===== src/rtl/imem_loader_if.sv =====
// Stream-in / memory-write bundle for the instruction memory loader.
interface imem_loader_if #(
  parameter int ADDRESS_WIDTH = 12,
  parameter int DATA_WIDTH    = 8
);
  logic                     start;
  logic [DATA_WIDTH-1:0]    rx_data;
  logic                     rx_valid;
  logic                     rx_ready;
  logic                     wr_en;
  logic [ADDRESS_WIDTH-1:0] wr_addr;
  logic [DATA_WIDTH-1:0]    wr_data;
  logic                     busy;
  logic                     done;
  logic                     error;
  logic                     cpu_rst;

  // host / stream source side
  modport master (
    output start, rx_data, rx_valid,
    input  rx_ready, wr_en, wr_addr, wr_data, busy, done, error, cpu_rst
  );

  // loader side
  modport slave (
    input  start, rx_data, rx_valid,
    output rx_ready, wr_en, wr_addr, wr_data, busy, done, error, cpu_rst
  );
endinterface


===== src/rtl/imem_loader.sv =====
// Boot loader: takes a 16-bit little-endian length, that many image bytes and
// an XOR checksum byte from a valid/ready stream, writes the image to
// instruction memory at byte addresses 0..length-1 and releases the CPU reset
// only when the checksum matches.
module imem_loader #(
  parameter int ADDRESS_WIDTH = 12,
  parameter int DATA_WIDTH    = 8
) (
  input  logic         clk,
  input  logic         rst,
  imem_loader_if.slave bus
);
  typedef enum logic [2:0] {
    S_IDLE, S_LEN_LO, S_LEN_HI, S_LOAD, S_CHECK, S_DONE, S_ERROR
  } state_t;

  // largest legal image: the whole loadable region, held in 17 bits
  localparam logic [16:0] MAX_LEN = 17'(2 ** ADDRESS_WIDTH);

  state_t                   state, next;
  logic [15:0]              length;
  logic [15:0]              cnt;
  logic [DATA_WIDTH-1:0]    csum;
  logic                     wr_en_q;
  logic [ADDRESS_WIDTH-1:0] wr_addr_q;
  logic [DATA_WIDTH-1:0]    wr_data_q;
  logic                     ready;
  logic                     xfer;
  logic [15:0]              len_full;

  assign xfer     = bus.rx_valid & ready;
  // full length as it will be once the high byte is taken this cycle
  assign len_full = {bus.rx_data[7:0], length[7:0]};

  // state register; reset aborts any session at once
  always_ff @(posedge clk or posedge rst) begin
    if (rst) state <= S_IDLE;
    else     state <= next;
  end

  // next-state: start only matters when no session is running
  always_comb begin
    next = state;
    case (state)
      S_IDLE, S_DONE, S_ERROR: if (bus.start) next = S_LEN_LO;
      S_LEN_LO: if (xfer) next = S_LEN_HI;
      S_LEN_HI: begin
        if (xfer) begin
          if ({1'b0, len_full} > MAX_LEN) next = S_ERROR;
          else if (len_full == 16'd0)     next = S_CHECK;
          else                            next = S_LOAD;
        end
      end
      S_LOAD:   if (xfer && cnt == length - 16'd1) next = S_CHECK;
      S_CHECK:  if (xfer) next = (bus.rx_data == csum) ? S_DONE : S_ERROR;
      default:  next = S_IDLE;
    endcase
  end

  // status outputs decoded purely from the state register
  always_comb begin
    ready       = 1'b0;
    bus.busy    = 1'b0;
    bus.done    = 1'b0;
    bus.error   = 1'b0;
    bus.cpu_rst = 1'b1;
    case (state)
      S_LEN_LO, S_LEN_HI, S_LOAD, S_CHECK: begin
        ready    = 1'b1;
        bus.busy = 1'b1;
      end
      S_DONE:  begin bus.done = 1'b1; bus.cpu_rst = 1'b0; end
      S_ERROR: bus.error = 1'b1;
      default: ;
    endcase
  end

  // datapath: length capture, byte counter, running checksum, write register
  always_ff @(posedge clk or posedge rst) begin
    if (rst) begin
      length    <= '0;
      cnt       <= '0;
      csum      <= '0;
      wr_en_q   <= 1'b0;
      wr_addr_q <= '0;
      wr_data_q <= '0;
    end else begin
      wr_en_q <= 1'b0;
      case (state)
        S_IDLE, S_DONE, S_ERROR: begin
          if (bus.start) begin
            cnt  <= '0;
            csum <= '0;
          end
        end
        S_LEN_LO: if (xfer) length[7:0]  <= bus.rx_data[7:0];
        S_LEN_HI: if (xfer) length[15:8] <= bus.rx_data[7:0];
        S_LOAD: begin
          if (xfer) begin
            wr_en_q   <= 1'b1;
            wr_addr_q <= cnt[ADDRESS_WIDTH-1:0];
            wr_data_q <= bus.rx_data;
            cnt       <= cnt + 16'd1;
            csum      <= csum ^ bus.rx_data;
          end
        end
        default: ;
      endcase
    end
  end

  assign bus.rx_ready = ready;
  assign bus.wr_en    = wr_en_q;
  assign bus.wr_addr  = wr_addr_q;
  assign bus.wr_data  = wr_data_q;
endmodule


===== src/flat_wrapper.sv =====
// flat-port wrapper written by rule: the top's interface ports become plain ports
module imem_loader_flat 
#(
  parameter int ADDRESS_WIDTH = 12,
  parameter int DATA_WIDTH    = 8
)
  (clk, rst, bus_start, bus_rx_data, bus_rx_valid, bus_rx_ready, bus_wr_en, bus_wr_addr, bus_wr_data, bus_busy, bus_done, bus_error, bus_cpu_rst);
  imem_loader_if #(.ADDRESS_WIDTH(ADDRESS_WIDTH), .DATA_WIDTH(DATA_WIDTH)) bus_i ();
  input  logic clk;
  input  logic rst;
  input wire logic [$bits(bus_i.start)-1:0] bus_start;
  input wire logic [$bits(bus_i.rx_data)-1:0] bus_rx_data;
  input wire logic [$bits(bus_i.rx_valid)-1:0] bus_rx_valid;
  output wire logic [$bits(bus_i.rx_ready)-1:0] bus_rx_ready;
  output wire logic [$bits(bus_i.wr_en)-1:0] bus_wr_en;
  output wire logic [$bits(bus_i.wr_addr)-1:0] bus_wr_addr;
  output wire logic [$bits(bus_i.wr_data)-1:0] bus_wr_data;
  output wire logic [$bits(bus_i.busy)-1:0] bus_busy;
  output wire logic [$bits(bus_i.done)-1:0] bus_done;
  output wire logic [$bits(bus_i.error)-1:0] bus_error;
  output wire logic [$bits(bus_i.cpu_rst)-1:0] bus_cpu_rst;
  assign bus_i.start = bus_start;
  assign bus_i.rx_data = bus_rx_data;
  assign bus_i.rx_valid = bus_rx_valid;
  assign bus_rx_ready = bus_i.rx_ready;
  assign bus_wr_en = bus_i.wr_en;
  assign bus_wr_addr = bus_i.wr_addr;
  assign bus_wr_data = bus_i.wr_data;
  assign bus_busy = bus_i.busy;
  assign bus_done = bus_i.done;
  assign bus_error = bus_i.error;
  assign bus_cpu_rst = bus_i.cpu_rst;
  imem_loader #(.ADDRESS_WIDTH(ADDRESS_WIDTH), .DATA_WIDTH(DATA_WIDTH)) u_core (.clk(clk), .rst(rst), .bus(bus_i));
endmodule

===== config.mk =====
export PLATFORM = asap7
export DESIGN_NAME = imem_loader_flat
export DESIGN_NICKNAME = d
export VERILOG_FILES = /design/src/rtl/imem_loader_if.sv /design/src/rtl/imem_loader.sv /design/src/flat_wrapper.sv
export SDC_FILE = /design/constraint.sdc
export NUM_CORES = 1
export LEC_CHECK = 0
export BUFFER_PORTS_ARGS = -buffer_cell BUFx4_ASAP7_75t_R
export CORE_ASPECT_RATIO = 0.6
export CORE_UTILIZATION = 50
export CORNER = TC
export CTS_CLUSTER_SIZE = 10
export DETAILED_ROUTE_END_ITERATION = 10
export PLACE_DENSITY = 0.76
export SLEW_MARGIN = 0
export SYNTH_ARGS = -nofsm -noshare
export SYNTH_HDL_FRONTEND = slang
export SYNTH_SLANG_ARGS = --single-unit

===== constraint.sdc =====
# times in ps, capacitances in fF
create_clock -name clk -period 344 [get_ports clk]
set_input_delay 0 -clock clk [delete_from_list [all_inputs] [get_ports clk]]
set_output_delay 0 -clock clk [all_outputs]
set_load 2 [all_outputs]

===== asap7_excerpts/config.mk =====
# Some lines of asap7/config.mk
# A value set with ?= is a default, which the design's own settings replace.
export DONT_USE_CELLS          = *x1p*_ASAP7* *xp*_ASAP7*
export DONT_USE_CELLS          += SDF* ICG*
export PLACE_DENSITY ?= 0.60
export MIN_ROUTING_LAYER       ?= M2
export MIN_CLK_ROUTING_LAYER   ?= M4
export MAX_ROUTING_LAYER       ?= M7

===== asap7_excerpts/tech.lef =====
# Some lines of asap7/lef/asap7_tech_1x_201209.lef
LAYER M1
  TYPE ROUTING ;
  DIRECTION VERTICAL ;
  PITCH 0.036 ;
  WIDTH 0.018 ;
END M1
LAYER M2
  TYPE ROUTING ;
  DIRECTION HORIZONTAL ;
  WIDTH 0.018 ;
  PITCH 0.045 0.036 ;
END M2
LAYER M3
  TYPE ROUTING ;
  DIRECTION VERTICAL ;
  PITCH 0.036 ;
  WIDTH 0.018 ;
END M3
LAYER M4
  TYPE ROUTING ;
  DIRECTION HORIZONTAL ;
  PITCH 0.048 ;
  WIDTH 0.024 ;
END M4
LAYER M5
  TYPE ROUTING ;
  DIRECTION VERTICAL ;
  PITCH 0.048 ;
  WIDTH 0.024 ;
END M5
LAYER M6
  TYPE ROUTING ;
  DIRECTION HORIZONTAL ;
  PITCH 0.064 ;
  WIDTH 0.032 ;
END M6
LAYER M7
  TYPE ROUTING ;
  DIRECTION VERTICAL ;
  PITCH 0.064 ;
  WIDTH 0.032 ;
  TYPE ROUTING ;
  DIRECTION VERTICAL ;
END M7
# Some lines of asap7/lef/asap7sc7p5t_28_R_1x_220121a.lef
SITE asap7sc7p5t
  CLASS CORE ;
  SIZE 0.054 BY 0.270 ;
END asap7sc7p5t

===== asap7_excerpts/setRC.tcl =====
# Some lines of asap7/setRC.tcl
# Resistance in kohm and capacitance in fF, per um of wire. Final timing uses extracted values instead.
set_layer_rc -layer M2 -resistance 4.62311E-02 -capacitance 1.84542E-01
set_layer_rc -layer M3 -resistance 3.63251E-02 -capacitance 1.53955E-01
set_layer_rc -layer M4 -resistance 2.03083E-02 -capacitance 1.89434E-01
set_layer_rc -layer M5 -resistance 1.93005E-02 -capacitance 1.71593E-01
set_layer_rc -layer M6 -resistance 1.18619E-02 -capacitance 1.76146E-01
set_layer_rc -layer M7 -resistance 1.25311E-02 -capacitance 1.47030E-01
set_wire_rc -signal -resistance 3.23151E-02 -capacitance 1.73323E-01
set_wire_rc -clock -resistance 5.13971E-02 -capacitance 1.44549E-01

===== asap7_excerpts/cells.lib =====
/* An excerpt, not the whole library; the values are those that the flow read. Cells: for some kinds
   of gate, the type with the most instances after synthesis of run 1. It also covers part of the
   worst setup path after layout of run 1. Delay tables are given for some arcs of that path. Of an
   arc's conditions, only those that set its delay on the path are kept. Further tables are
   examples, with their first few index points only. All files have the units and conditions of the
   first. Other cells, attributes and tables are omitted. */
/* asap7/lib/NLDM/asap7sc7p5t_INVBUF_RVT_TT_nldm_220122.lib.gz */
library (asap7sc7p5t_INVBUF_RVT_TT_nldm_211120) {
  delay_model : table_lookup;
  capacitive_load_unit (1,ff);
  leakage_power_unit : "1pW";
  time_unit : "1ps";
  voltage_unit : "1V";
  nom_temperature : 25;
  nom_voltage : 0.7;
  operating_conditions (PVT_0P7V_25C) {
    process : 1;
    temperature : 25;
    voltage : 0.7;
  }
  cell (INVx1_ASAP7_75t_R) {
    area : 0.04374;
    leakage_power () {
      value : 51.1588;
    }
    pin (Y) {
      direction : output;
      function : "!A";
      max_capacitance : 46.08;
    }
    pin (A) {
      direction : input;
      capacitance : 0.619928;
    }
  }
}
/* asap7/lib/NLDM/asap7sc7p5t_OA_RVT_TT_nldm_211120.lib.gz */
library (asap7sc7p5t_OA_RVT_TT_nldm_211120) {
  power_lut_template (power_template_7x7_x1) {
    variable_1 : input_transition_time;
    variable_2 : total_output_net_capacitance;
  }
  cell (OA21x2_ASAP7_75t_R) {
    area : 0.10206;
    leakage_power () {
      value : 177.822;
    }
    pin (Y) {
      direction : output;
      function : "(A1 * B) + (A2 * B)";
      max_capacitance : 92.16;
      internal_power () {
        related_pin : "B";
        when : "(!A1 * A2)";
        rise_power (power_template_7x7_x1) {
          index_1 ("5, 10");
          index_2 ("1.44, 2.88, 5.76");
          values ( \
            "0.171632, 0.179926, 0.188341", \
            "0.167973, 0.176017, 0.184647" \
          );
        }
      }
    }
    pin (A1) {
      direction : input;
      capacitance : 0.554684;
    }
    pin (A2) {
      direction : input;
      capacitance : 0.584891;
    }
    pin (B) {
      direction : input;
      capacitance : 0.572654;
    }
  }
}
/* asap7/lib/NLDM/asap7sc7p5t_SEQ_RVT_TT_nldm_220123.lib */
library (asap7sc7p5t_SEQ_RVT_TT_nldm_220123) {
  power_lut_template (passive_power_template_7x1) {
    variable_1 : input_transition_time;
  }
  cell (DFFASRHQNx1_ASAP7_75t_R) {
    area : 0.37908;
    leakage_power () {
      value : 288.555;
    }
    pin (QN) {
      direction : output;
      function : "IQN";
      max_capacitance : 46.08;
    }
    pin (CLK) {
      direction : input;
      capacitance : 0.462899;
      internal_power () {
        when : "(!D * !RESETN * !SETN * !QN)";
        rise_power (passive_power_template_7x1) {
          index_1 ("5, 10, 20");
          values ( \
            "0.267014, 0.264108, 0.259228" \
          );
        }
      }
    }
    pin (D) {
      direction : input;
      capacitance : 0.561679;
    }
    pin (RESETN) {
      direction : input;
      capacitance : 0.73979;
    }
    pin (SETN) {
      direction : input;
      capacitance : 1.07945;
    }
    ff (IQN,IQNN) {
      clear : "!SETN";
      clocked_on : "CLK";
      next_state : "!D";
      preset : "!RESETN";
    }
  }
}
/* asap7/lib/NLDM/asap7sc7p5t_SIMPLE_RVT_TT_nldm_211120.lib.gz */
library (asap7sc7p5t_SIMPLE_RVT_TT_nldm_211120) {
  lu_table_template (delay_template_7x7_x1) {
    variable_1 : input_net_transition;
    variable_2 : total_output_net_capacitance;
  }
  cell (OR5x1_ASAP7_75t_R) {
    area : 0.11664;
    pin (Y) {
      direction : output;
      function : "(A) + (B) + (C) + (D) + (E)";
      max_capacitance : 46.08;
      timing () {
        related_pin : "C";
        timing_sense : positive_unate;
        timing_type : combinational;
        cell_fall (delay_template_7x7_x1) {
          index_1 ("5, 10, 20, 40, 80, 160, 320");
          index_2 ("0.72, 1.44, 2.88, 5.76, 11.52, 23.04, 46.08");
          values ( \
            "43.0348, 47.5751, 54.8242, 66.6973, 87.219, 125.387, 200.241", \
            "44.1317, 48.6544, 55.9246, 67.7961, 88.3239, 126.508, 201.35", \
            "46.1618, 50.6988, 57.9767, 69.8347, 90.3825, 128.526, 203.373", \
            "50.0224, 54.5835, 61.8386, 73.7033, 94.2386, 132.428, 207.255", \
            "56.4011, 61.1034, 68.5777, 80.5696, 101.269, 139.418, 214.275", \
            "65.8652, 70.776, 78.4537, 90.8087, 111.851, 150.493, 225.353", \
            "80.3674, 85.7189, 93.9004, 106.673, 128.13, 166.921, 242.318" \
          );
        }
      }
    }
    pin (A) {
      direction : input;
      capacitance : 0.516661;
    }
    pin (B) {
      direction : input;
      capacitance : 0.469667;
    }
    pin (C) {
      direction : input;
      capacitance : 0.468006;
    }
    pin (D) {
      direction : input;
      capacitance : 0.468636;
    }
    pin (E) {
      direction : input;
      capacitance : 0.505944;
    }
  }
  cell (XNOR2x2_ASAP7_75t_R) {
    area : 0.16038;
    pin (Y) {
      direction : output;
      function : "(A * B) + (!A * !B)";
      max_capacitance : 92.16;
      timing () {
        related_pin : "B";
        timing_sense : positive_unate;
        timing_type : combinational;
        when : "A";
        cell_rise (delay_template_7x7_x1) {
          index_1 ("5, 10, 20, 40, 80, 160, 320");
          index_2 ("1.44, 2.88, 5.76, 11.52, 23.04, 46.08, 92.16");
          values ( \
            "22.3553, 26.1395, 32.61, 44.4656, 67.4577, 113.131, 204.299", \
            "23.8582, 27.6292, 34.0974, 45.9548, 68.9524, 114.627, 205.796", \
            "27.1661, 30.9165, 37.3785, 49.2335, 72.2339, 117.911, 209.079", \
            "33.0188, 36.8211, 43.2759, 55.1543, 78.1709, 123.862, 215.042", \
            "41.1439, 45.0216, 51.5942, 63.5779, 86.7565, 132.376, 223.508", \
            "52.2915, 56.4018, 63.1445, 75.1174, 98.0915, 144.059, 235.277", \
            "66.4744, 71.0558, 78.2856, 90.4357, 113.369, 159.322, 250.654" \
          );
        }
      }
    }
    pin (A) {
      direction : input;
      capacitance : 0.972655;
    }
    pin (B) {
      direction : input;
      capacitance : 0.940348;
    }
  }
}

Word level (Yosys, flattened, before mapping)
Cells that the tools add are included.

storage, ports and cells
  flip-flop bits (word level) = 64
  input bits = 12
  output and inout port bits = 26
  logic and storage cells = 59

operators by class
  add/subtract/negate cells = 2
  $lt $le $gt $ge = 1
  eq/ne operators = 14
  mux-type cells = 21
  bitwise gates (word level) = 2
  reduce and logical (&&, ||, !) cells = 11

operator list
  operator                                                         number
  two-way mux 16 bit                                               2
  one-hot mux 16 bit (2 select lines)                              1
  two-way mux 3 bit                                                7
  adder 16 x 1 -> 16 bit, second input constant                    1
  == test 16 bit                                                   1
  greater-than comparator 16 x 13 -> 1 bit, second input constant  1
  zero test 16 bit                                                 1
  two-way mux 8 bit                                                2
  one-hot mux 8 bit (2 select lines)                               1
  subtractor 16 x 1 -> 16 bit, second input constant               1
  one-hot mux 3 bit (5 select lines)                               1
  inequality test 2 x 1 -> 1 bit, second input constant            5
  == test 3 bit, second input constant                             3
  == test 8 bit                                                    1
  bitwise XOR 8 bit                                                1
  == test 3 x 2 -> 1 bit, second input constant                    2
  two-way mux 1 bit                                                6
  AND reduction 2 bit                                              3
  AND reduction 5 bit                                              1
  OR reduction 4 bit                                               1
  == test 3 x 1 -> 1 bit, second input constant                    1
  zero test 3 bit                                                  1
  AND reduction 3 bit                                              1
  OR reduction 3 bit                                               1
  other kinds (5)                                                  5

Longest topological paths before layout
Gate-level depths: netlist of run 1.

  word-level depth = 7
  mapped depth = 9
  depth with buffers taken out = 6

Worst setup path before layout of run 1
OpenSTA, ideal clock, no wires.

  kind = register -> register
  from = register u_core.cnt[4]
  to = register u_core.cnt[14]
  setup time = 24.6 ps
  data arrival time = 324.8 ps
  slack = -5.4 ps
  cell stages (with the launch flop) = 7
  path buffers = 0
  cells stage by stage = DFFASRHQNx1 OR4x2 OR4x1 OR5x1 AO21x2 OR4x1 AOI21x1

between the ends
  cells in the longest elaborated chain, start to end = 3

RTL lines
  item                                 RTL line            RTL
  from (decl)                          imem_loader.sv:22   logic [15:0] cnt;
  from (signal assigned)               imem_loader.sv:103  cnt <= cnt + 16'd1;
  adder 16 x 1 -> 16 bit               imem_loader.sv:103
  two-way mux 16 bit                   imem_loader.sv:99   if (xfer) begin
  one-hot mux 16 bit (2 select lines)  imem_loader.sv:89   case (state)

No other way between the ends. The select of a mux whose other input is x is not followed.
A chain may end at the register's enable or synchronous reset.

Worst setup path after layout of run 1
  from = register u_core.length[0]
  to = register u_core.state[2]

between the ends
  cells in the longest elaborated chain, start to end = 5
  elaborated cells on any way between the ends = 11

RTL lines
  item                                                                                        RTL line                              RTL
  from (decl)                                                                                 imem_loader.sv:21                     logic [15:0] length;
  from (signal assigned)                                                                      imem_loader.sv:96                     S_LEN_LO: if (xfer) length[7:0] <= bus.rx_data[7:0];
  subtractor 16 x 1 -> 16 bit / zero test 16 bit (equally long branches)                      imem_loader.sv:54, imem_loader.sv:50
  == test 16 bit / two-way mux 3 bit (equally long branches)                                  imem_loader.sv:54, imem_loader.sv:50
  logical AND 1 bit / two-way mux 3 bit (equally long branches)                               imem_loader.sv:54, imem_loader.sv:49
  inequality test 2 x 1 -> 1 bit (no line) / two-way mux 3 bit (equally long branches)        n/a
  AND reduction 5 bit (no line) / one-hot mux 3 bit (5 select lines) (equally long branches)  n/a
  to (signal assigned)                                                                        imem_loader.sv:38                     else state <= next;
  to (decl)                                                                                   imem_loader.sv:20                     state_t state, next;

Several ways; a longest one is shown, not always the timed one. The select of a mux whose other input is x is not followed.

Cells and area after synthesis of run 1, for the excerpt's cell types
cells by type
  cell              number  area of all instances (um2)
  DFFASRHQNx1       64      24.261
  OA21x2            51      5.205
  INVx1             49      2.143
  XNOR2x2           18      2.887
  OR5x1             4       0.467
  other types (34)  223     23.182
  total             409     58.145

Cell delays on the worst setup path of the routed design of run 1
Extracted parasitics: loads include the wires, and delays are computed at the effective capacitance, not at the whole load.

launch
  kind = register -> register
  launch clock arrival = 62.5 ps

arcs
  cell         arc        transitions   wire delay to the input (ps)  input transition (ps)  fanout  output load (fF)  cell delay (ps)  arrival at the output (ps)
  DFFASRHQNx1  CLK -> QN  rise -> rise  0.0                           22.4                   4       3.69              74.6             137.1
  AND3x1       A -> Y     rise -> rise  0.2                           47.2                   5       5.14              51.1             188.4
  BUFx3        A -> Y     rise -> rise  1.7                           53.3                   5       4.60              32.8             222.9
  AND5x1       B -> Y     rise -> rise  0.1                           19.4                   1       1.28              42.1             265.1
  XNOR2x2      B -> Y     rise -> rise  0.2                           21.4                   1       1.39              27.4             292.7
  OAI21x1      B -> Y     rise -> fall  0.1                           12.3                   1       0.74              10.5             303.3
  OR5x1        C -> Y     fall -> fall  0.1                           11.6                   3       2.97              56.4             359.8
  OAI21x1      A2 -> Y    fall -> rise  0.5                           33.0                   1       0.66              16.2             376.5

at the end point
  data arrival time = 376.5 ps
  data required time = 386.6 ps
  slack = 10.1 ps

==> results.py, run 1 <==
metrics = {
    "route": {
        "wl_m2_um": 483,
        "viasPerCell": 7.050,
        "drc": 0,
        "wl_m4_um": 167,
        "num_vias": 4258,
        "drt.antenna.violating_nets": 0,
        "dr_wl_m3_um": 556,
        "routed_wl_um": 1235,
        "drt-initial-drc-count": 128,
        "dr.pass1.iters": 3,
        "drt-wirelength-per-cell_um": 2.045,
    },
    "cts": {
        "cts_made_buffers": 9,
        "clk_path_buf_depth": 2,
        "clkSinkCount": 64,
        "cts_tree": "done",
        "cts-root-buf": "BUFx4",
        "clk_latency_ps": 63,
        "clkTransAtPathRegs_ps": 24,
        "htree_levels": 3,
    },
    "yosys": {
        "synth_cells": 409,
        "yosysUniqueCellTypes": 39,
        "yosys.area.top_type": "DFFASRHQNx1",
        "syn_area_per_cell_um2": 0.1422,
        "synthFlopType": "DFFASRHQNx1",
        "netlist_top_cells_area": "DFFASRHQNx1, OA21x2, NAND2x1",
        "synth_seq_area_share": 0.4173,
        "synth_top_cell_area_share": 0.4173,
        "synthArstFlopShare": 1.000,
        "ys_warn_count": 1,
        "synth_compound_area_frac": 0.2365,
        "synth_xor_area_frac": 0.07447,
        "synthAdderAreaFrac": 0,
        "synth_area_um2": 58.15,
        "synth_comb_area_leader": "compound AO/OA/AOI/OAI gates",
        "synthSimpleGateAreaFrac": 0.1941,
        "ys_seq_elements": 64,
    },
    "pwr": {
        "p_sw_frac": 0.3820,
        "intPower_uw": 808.1,
        "comb_power_share": 0.553,
        "ir_worst_vdd_uv": 4797,
        "share_seq_of_total_power": 0.323,
        "p_sw_uw": 499.6,
        "power_density_nw_per_um2": 18720,
        "p_leak_uw": 0.04981,
        "finalPower_uw": 1308,
        "p_clk_frac": 0.124,
    },
    "finish": {
        "fin_area_um2": 69.84,
        "layout.nets": 551,
        "fillers": 563,
        "diodes": 0,
        "syn2layout_area_growth_pct": 20.11,
        "final_cell_mix": "DFFASRHQNx1, TIEHIx1, OA21x2",
        "drive_gt1_frac": 0.3971,
    },
    "global_route": {
        "grt_start_max_net_pins": 65,
        "overflow": 0,
        "grt_pass1_wl_um": 1956,
        "grt_usage": 0.09466,
        "grt_pass1_vias": 3859,
    },
    "worst_setup_path": {
        "cp.required_ps": 387,
        "slowest_stage": "DFFASRHQNx1",
        "crit_arrival_ps": 377,
        "cp_num_buf_inv": 1,
        "crit_family": "simple AND/OR/NAND/NOR gates",
        "crit_fanout": 5,
        "crit_path_frequent_cell": "OAI21x1",
        "startpoint_type": "flip-flop",
        "cpPeakStageDelay_ps": 75,
        "crit_type": "flip-flop to flip-flop",
        "endpoint_kind": "flip-flop",
        "crit_chain": "AND3x1 -> BUFx3 -> AND5x1 -> XNOR2x2 -> OAI21x1 -> OR5x1 -> OAI21x1",
    },
    "floorplanning": {
        "core_um2": 112.4,
        "ioPinCount": 38,
        "die_area_um2": 164.8,
        "dieWidth_um": 15.92,
        "initial_core_util": 0.5172,
        "rows": 30,
        "fp.dieH_um": 10.35,
    },
    "placement": {
        "dp_hpwl_um": 870.2,
        "place_area_um2": 66.27,
        "gp_congestion": 0.5714,
        "numPortBuffers": 37,
    },
    "timing": {
        "fmax_mhz": 2995,
        "min_period_ps": 333.9,
        "hold_viol": 0,
        "slew_violations": 0,
        "tns_ps": 0,
        "tightest_slew_ps": 208.2,
        "period_share": 0.9707,
        "slew_headroom": 0.3494,
        "grt_setup_unrepaired": "no",
        "setup_viol_count_final": 0,
        "fin_skew_ps": 4.548,
    },
    "min_path": {
        "hp-class": "input port to flip-flop",
    },
    "flow_run": {
        "drv_cap": 0,
    },
    "run_status": {
        "outcome": "finished clean",
    },
}
[flip-flops by register name (all words and copies together) (netlist names)]
| register | cells |
|---|---|
| u_core.csum | 8 |
| u_core.bus.wr_en | 1 |
| u_core.length | 16 |
| u_core.bus.wr_data | 8 |
| u_core.state | 3 |
| u_core.bus.wr_addr | 12 |
| u_core.cnt | 16 |
[timing repair]
| item | 4_1_cts | 5_1_grt |
|---|---|---|
| gates resized for setup | 1 | 1 |
| setup endpoints to repair | 1 | 3 |
| endpoints found under the hold margin | 38 | 1 |
| hold buffers | 20 | 1 |
| setup buffers | 0 | 3 |
[through the flow]
stage / setup slack, ps / util / cells / hold slack [ps]
floorplan: 4.699 / - / 472 / 7.703
global placement: 7.975 / 0.5895 / 564 / 43.23
detailed placement: -4.584 / 0.5895 / 564 / 43.79
CTS: 3.397 / 0.6178 / 600 / 1.493
global route: 6.275 / 0.6213 / 604 / 12.20
finish: 10.06 / 0.6213 / 604 / 13.01
[cell families after synthesis]
group,after synthesis
compound gates,119
simple gates,119
buf+inv,79
flops,64
xor+xnor,27
other cells,1
[per-layer routing]
metal / share of wire / GRT usage
M7: 0 / 0
M6: 0 / 0
M5: 0.022 / 0.02123
M4: 0.14 / 0.03398
M3: 0.45 / 0.1659
M2: 0.39 / 0.2475
[final cells by class]
class | count | area (um2) | share of cell area
multi-input cells | 265 | 29.42 | 0.4213
flip-flops and latches | 64 | 24.26 | 0.3474
repair buffers | 85 | 7.669 | 0.1098
tie cells | 64 | 2.799 | 0.04008
inverters | 50 | 2.231 | 0.03194
well taps | 60 | 1.750 | 0.02505
clock buffers | 12 | 1.400 | 0.02004
clock inverters | 4 | 0.3062 | 0.004384
[worst paths after layout]
path,startpoint,to,slack (ps),cells after the start
worst min-delay path,bus_rx_valid,u_core.bus.wr_addr[9],13,4
min in group asynchronous,rst,u_core.cnt[14],14,4
worst max register to register,u_core.length[0],u_core.state[2],10,7
worst max-delay path,u_core.length[0],u_core.state[2],10,7
max in group asynchronous,rst,u_core.cnt[0],277,4
worst min register to register,u_core.csum[3],u_core.csum[3],60,1
[synth_stat cells (2+ instances only)]
master and number:
AND5x1 6, NOR2x1 6, AOI21x1 4, OA21x2 51, OR3x1 15, NAND2x1 42, BUFx2 24, OR5x1 4
AO21x1 21, OAI21x1 10, OA211x2 8, BUFx3 3, NAND3x1 3, INVx1 49, AO31x2 2, AND4x1 5
NOR3x1 2, XOR2x2 9, OAI22x1 10, XNOR2x2 18, OR4x1 3, AND2x2 7, AOI211x1 5, AO211x2 2
AND3x1 16, DFFASRHQNx1 64, OR2x2 7, AO32x1 2
[worst min-delay path, stage by stage]
cell and delay, ps:
BUFx2 15, BUFx4 36, AO21x1 26, OA21x2 16
[power by group through the flow]
stage	clock [uW]	sequential, uW	combinational (uW)
3_5_place_dp	0	429	699
5_1_grt	170	428	753
3_3_place_gp	0	426	691
6_report	162	422	723
2_1_floorplan	0	410	567
4_1_cts	163	422	712
Note: power is estimated with default switching activity, not from simulation.
==> run 2, diff against run 1 <==
CORE_UTILIZATION = 35   (was 50)
PLACE_DENSITY = 0.58   (was 0.76)
==> run 2 against run 1 <==
Against the previous run:
- die area increased by 36%
- non-clock buffer count fell by 1
- utilization fell by 18 points
- via count increased by 2.0%
- wire length increased by 5.8%
- first-iteration DRC count shrank 65%
- worst setup slack better by 1.0 ps
- clock power grew 20%
- power increased by 1.5%
- largest cell class unchanged
- largest power group unchanged
==> results.py, run 2 (synthesized netlist as in run 1, its figures left out) <==
metrics = {
    "run_status": {
        "outcome": "finished clean",
    },
    "worst_setup_path": {
        "crit_type": "flip-flop to flip-flop",
        "reg2reg_from": "u_core.length[2]",
        "endpoint_kind": "flip-flop",
        "startpoint_type": "flip-flop",
        "crit_path_start": "u_core.length[2]",
        "crit_arrival_ps": 377,
        "crit_fanout": 7,
        "cp.required_ps": 388,
    },
    "cts": {
        "clk_path_buf_depth": 2,
        "cts_tree": "done",
        "cts-root-buf": "BUFx4",
        "clk_latency_ps": 62,
        "cts_setup_buffers": 0,
        "clkSinkCount": 64,
        "cts_made_buffers": 9,
        "clkTransAtPathRegs_ps": 22,
        "htree_levels": 3,
    },
    "pwr": {
        "p_clk_frac": 0.146,
        "ir_worst_vdd_uv": 7036,
        "p_sw_frac": 0.3695,
        "intPower_uw": 836.9,
        "p_leak_uw": 0.05039,
        "comb_power_share": 0.536,
        "power_density_nw_per_um2": 18850,
        "share_seq_of_total_power": 0.318,
        "p_sw_uw": 490.4,
    },
    "global_route": {
        "grtUsagem2": 0.1987,
        "grt_use_m4": 0.02596,
        "grt_pass1_vias": 3839,
        "grt_pass1_wl_um": 2040,
        "grt_start_max_net_pins": 28,
        "grt_util_m3": 0.1179,
        "busiest_layer": "M2",
        "overflow": 0,
        "grt_usage": 0.07206,
    },
    "finish": {
        "fillers": 816,
        "multiInputGateArea_um2": 29.36,
        "ff_latch_area_um2": 24.26,
        "layout.nets": 550,
        "drive_gt1_frac": 0.3911,
        "diodes": 0,
        "final_cell_mix": "DFFASRHQNx1, TIEHIx1, OA21x2",
        "syn2layout_area_growth_pct": 21.11,
    },
    "route": {
        "drt.antenna.violating_nets": 0,
        "num_vias": 4343,
        "routed_wl_um": 1307,
        "dr_wl_m3_um": 540,
        "drc": 0,
        "drt-wirelength-per-cell_um": 2.129,
        "wl_m2_um": 577,
        "wl_m4_um": 162,
        "viasPerCell": 7.073,
        "dr.pass1.iters": 4,
        "drt-initial-drc-count": 45,
    },
    "timing": {
        "setup_viol_count_final": 0,
        "period_share": 0.9678,
        "grt_setup_unrepaired": "no",
        "fmax_mhz": 3004,
        "tightest_slew_ps": 148.0,
        "finalWorstSetupSlack_ps": 11.06,
        "min_period_ps": 332.9,
        "hold_viol": 0,
        "fin_skew_ps": 3.967,
        "slew_violations": 0,
        "tns_ps": 0,
        "slew_headroom": 0.5377,
    },
    "min_path": {
        "hp-class": "input port to asynchronous set/reset pin",
    },
    "placement": {
        "dp_hpwl_um": 936.1,
        "dpl_worst_slack_ps": 13.91,
        "gp_congestion": 0.5717,
        "numPortBuffers": 37,
    },
    "floorplanning": {
        "fp.dieH_um": 11.98,
        "rows": 36,
        "ioPinCount": 38,
        "initial_core_util": 0.3608,
        "dieWidth_um": 18.64,
        "core_um2": 161.1,
        "die_area_um2": 223.4,
    },
    "flow_run": {
        "drv_cap": 0,
    },
}
[run 2: cell count changes in the layout (fill, tap and decap cells not counted)]
cell / delta
INVx1: +1
BUFx2: -2
INVx2: -1
INVx3: -3
INVx4: -1
BUFx10: +2
NAND2x2: -1
BUFx8: +2
NAND2x1: +1
[run 2: cell type report]
class | instances | area share
Tie cell | 64 | 0.03975
Multi-Input combinational cell | 265 | 0.4170
Clock buffer | 15 | 0.02961
Timing Repair Buffer | 84 | 0.1079
Sequential cell | 64 | 0.3445
Tap cell | 72 | 0.02981
Inverter | 50 | 0.03147
[run 2: worst max-delay path, stage by stage (launching register included)]
cell         delay, ps
DFFASRHQNx1         81
NAND3x1             53
OAI21x1             17
AO222x2             43
OR5x1               46
OR5x1               58
OAI21x1             16
[run 2: timing repair]
item | CTS | global route
hold endpoints to repair | 63 | 0
resized for setup | 0 | 0
hold buffers | 20 | 0
[run 2: power by group through the flow]
stage                     combinational [uW]  sequential [uW]  clock, uW
final                                    711              422        194
after floorplan                          567              410          0
after global placement                   703              428          0
after CTS                                713              422        196
after global routing                     745              429        203
after detailed placement                 705              429          0
[run 2: worst paths after layout]
check	endpoint	slack, ps	depth (start not counted)
max in group asynchronous	u_core.bus.wr_addr[3]	243	5
hold / removal	u_core.cnt[13]	2	4
setup / recovery	u_core.state[2]	11	6
setup reg to reg	u_core.state[2]	11	6
hold reg to reg	u_core.csum[0]	60	1
min in group clk	u_core.length[5]	14	4
[run 2: through the flow]
stage / hold WS (ps) / total power (uW) / instance area [um2] / instances / util
5_1_grt: 3.994 / 1376 / 70.42 / 614 / 0.4370
2_1_floorplan: 7.703 / 977.4 / 60.90 / 472 / -
4_1_cts: 4.592 / 1330 / 70.42 / 614 / 0.4370
6_report: 2.191 / 1327 / 70.42 / 614 / 0.4370
3_3_place_gp: 37.09 / 1130 / 66.88 / 579 / 0.4150
3_5_place_dp: 37.73 / 1133 / 66.88 / 579 / 0.4150
[run 2: metal layers]
layer	up-vias	part of all wire
M5	0	0.020
M2	2446	0.44
M7	-	0
M1	1583	-
M3	286	0.41
M4	28	0.12
M6	0	0
==> run 3, diff against run 2 <==
CORE_MARGIN = 1   (was unset)
CORE_UTILIZATION = 54   (was 35)
PLACE_DENSITY = 0.81   (was 0.58)
clock period = 295 ps   (was 344 ps; I/O delays follow)
==> run 3 against run 2 <==
Against the previous run:
- the run now ends with negative setup slack unresolved
- cell area is 5.4% higher
- wire length is 5.4% lower
- count of clock-buffer cells in the layout shrank 1
- clock skew decreased by 0.37 ps
- register-to-register slack lost 33 ps
- via count rose by 3.6%
- sequential power rose by 14%
- non-clock buffer count grew 44
- final cell count increased by 4.9%
- clock power up 6%
- maximum frequency up 5.1%
- largest power group unchanged
- highest routed layer unchanged
==> results.py, run 3 (synthesized netlist as in run 1, its figures left out) <==
metrics = {
    "run_status": {
        "outcome": "finished, violations left",
        "violations": "negative setup slack",
    },
    "finish": {
        "diodes": 0,
        "stdcell_count": 644,
        "ff_latch_area_um2": 24.26,
        "layout.nets": 594,
        "fillers": 562,
        "final_cell_mix": "BUFx3, DFFASRHQNx1, TIEHIx1",
        "multiInputGateArea_um2": 29.63,
        "syn2layout_area_growth_pct": 27.68,
        "drive_gt1_frac": 0.4454,
        "fin_area_um2": 74.24,
    },
    "timing": {
        "tightest_slew_ps": 117.8,
        "fmax_mhz": 3156,
        "tns_ps": -104.1,
        "slew_violations": 0,
        "grt_setup_unrepaired": "yes",
        "finalWorstSetupSlack_ps": -21.86,
        "hold_viol": 0,
        "slew_headroom": 0.6319,
        "fin_skew_ps": 3.599,
        "min_period_ps": 316.9,
        "hold_ws_ps": 0.9145,
        "setup_viol_count_final": 8,
        "period_share": 1.074,
    },
    "cts": {
        "clkSinkCount": 64,
        "cts-root-buf": "BUFx4",
        "clk_path_buf_depth": 2,
        "cts_tree": "done",
        "htree_levels": 3,
        "cts_made_buffers": 9,
        "clkTransAtPathRegs_ps": 21,
        "clk_latency_ps": 62,
    },
    "global_route": {
        "grt_start_max_net_pins": 40,
        "grt_pass1_vias": 3996,
        "grt_usage": 0.1013,
        "overflow": 0,
        "grt_pass1_wl_um": 1982,
    },
    "placement": {
        "dp_hpwl_um": 913.2,
        "numPortBuffers": 37,
        "dp_cells": 602,
        "place_area_um2": 70.26,
        "gp_congestion": 0.5815,
        "dpl_worst_slack_ps": -24.04,
    },
    "worst_setup_path": {
        "crit_type": "flip-flop to flip-flop",
        "startpoint_type": "flip-flop",
        "endpoint_kind": "flip-flop",
        "crit_chain": "AND5x2 -> AND2x2 -> XNOR2x2 -> OR5x1 -> OR5x1 -> OAI21x1",
        "reg2reg_from": "u_core.length[4]",
        "rrSetupSlack_ps": -22,
        "crit_fanout": 8,
        "cpPeakStageDelay_ps": 78,
        "crit_family": "simple AND/OR/NAND/NOR gates",
        "reg2reg_to": "u_core.state[2]",
        "cp.required_ps": 338,
        "slowest_stage": "DFFASRHQNx1",
        "ff2ff_path_depth": 6,
        "cp_num_buf_inv": 0,
        "crit_path_frequent_cell": "OR5x1",
        "crit_arrival_ps": 360,
    },
    "floorplanning": {
        "dieWidth_um": 15.40,
        "fp.dieH_um": 10.04,
        "die_area_um2": 154.5,
        "initial_core_util": 0.5567,
        "ioPinCount": 38,
        "core_um2": 104.4,
        "rows": 29,
    },
    "pwr": {
        "power_density_nw_per_um2": 21800,
        "ir_worst_vdd_uv": 5758,
        "p_leak_uw": 0.05792,
    },
    "route": {
        "viasPerCell": 6.986,
        "num_vias": 4499,
        "drt.antenna.violating_nets": 0,
        "dr.pass1.iters": 4,
        "drt-initial-drc-count": 113,
        "drc": 0,
        "drt-wirelength-per-cell_um": 1.921,
        "routed_wl_um": 1237,
    },
    "min_path": {
        "hp-class": "input port to asynchronous set/reset pin",
    },
    "flow_run": {
        "drv_cap": 0,
    },
}
## run 3: cell types whose count changed in the layout (fill, tap and decap cells not counted), moves of 2 or more
cell    change
BUFx6f      +5
BUFx3      +37
BUFx10      -3
BUFx2       +2
BUFx8       +2
## run 3: repair_timing
item / in CTS / in global routing
setup buffers: 2 / 3
hold endpoints to repair: 63 / 0
pin swaps: 2 / 3
hold buffers: 22 / 0
resized for setup: 1 / 1
endpoints found under the setup margin: 13 / 13
gates cloned: 0 / 0
## run 3: per-layer routing
metal  wire length (um)  global-route usage  vias to the layer above
M6                    0                   0                        0
M2                  462              0.2466                     2470
M1                    -                   -                     1671
M7                    0                   0                        -
M4                  179             0.03807                       40
M3                  562              0.1862                      318
M5                   32             0.02558                        0
## run 3: stage by stage
step	total power, uW	util
3_3_place_gp	1384	0.6728
2_1_floorplan	1149	-
4_1_cts	1615	0.7082
3_5_place_dp	1398	0.6728
6_report	1619	0.7109
5_1_grt	1670	0.7109
## run 3: worst reg2reg max path, delay by kind of cell, from the launching register on
kind                      cells  stage delay, ps
xor gates and xnor gates      1              34
AOI/OAI and AO/OA             1              16
and+or+nand+nor               4             171
DFF                           1              78
## run 3: cell type report
cell class,instances,share of cell area
Tie cell,64,0.03771
Sequential cell,64,0.3268
Clock buffer,14,0.02455
Inverter,50,0.03024
Tap cell,58,0.02278
Timing Repair Buffer,128,0.1577
Clock inverter,1,0.001178
Multi-Input combinational cell,265,0.3991
## run 3: report_power, final
group          leakage (uW)  internal, uW  switching [uW]  total [uW]
combinational        0.0445           519             412         931
sequential           0.0110           394            88.7         483
clock               0.00244           115            89.2         205
## run 3: worst max-delay path by stage
| stage | slack [ps] | endpoint | from | cells past startpoint |
|---|---|---|---|---|
| 5_1_grt | -29 | u_core.state[2] | u_core.length[4] | 6 |
| 2_1_floorplan | -40 | u_core.cnt[14] | u_core.cnt[3] | 7 |
| 6_report | -22 | u_core.state[2] | u_core.length[4] | 6 |
| 3_5_place_dp | -24 | u_core.state[2] | u_core.length[0] | 6 |
| 3_3_place_gp | -20 | u_core.state[2] | u_core.length[4] | 6 |
| 4_1_cts | -21 | u_core.state[2] | u_core.length[0] | 6 |
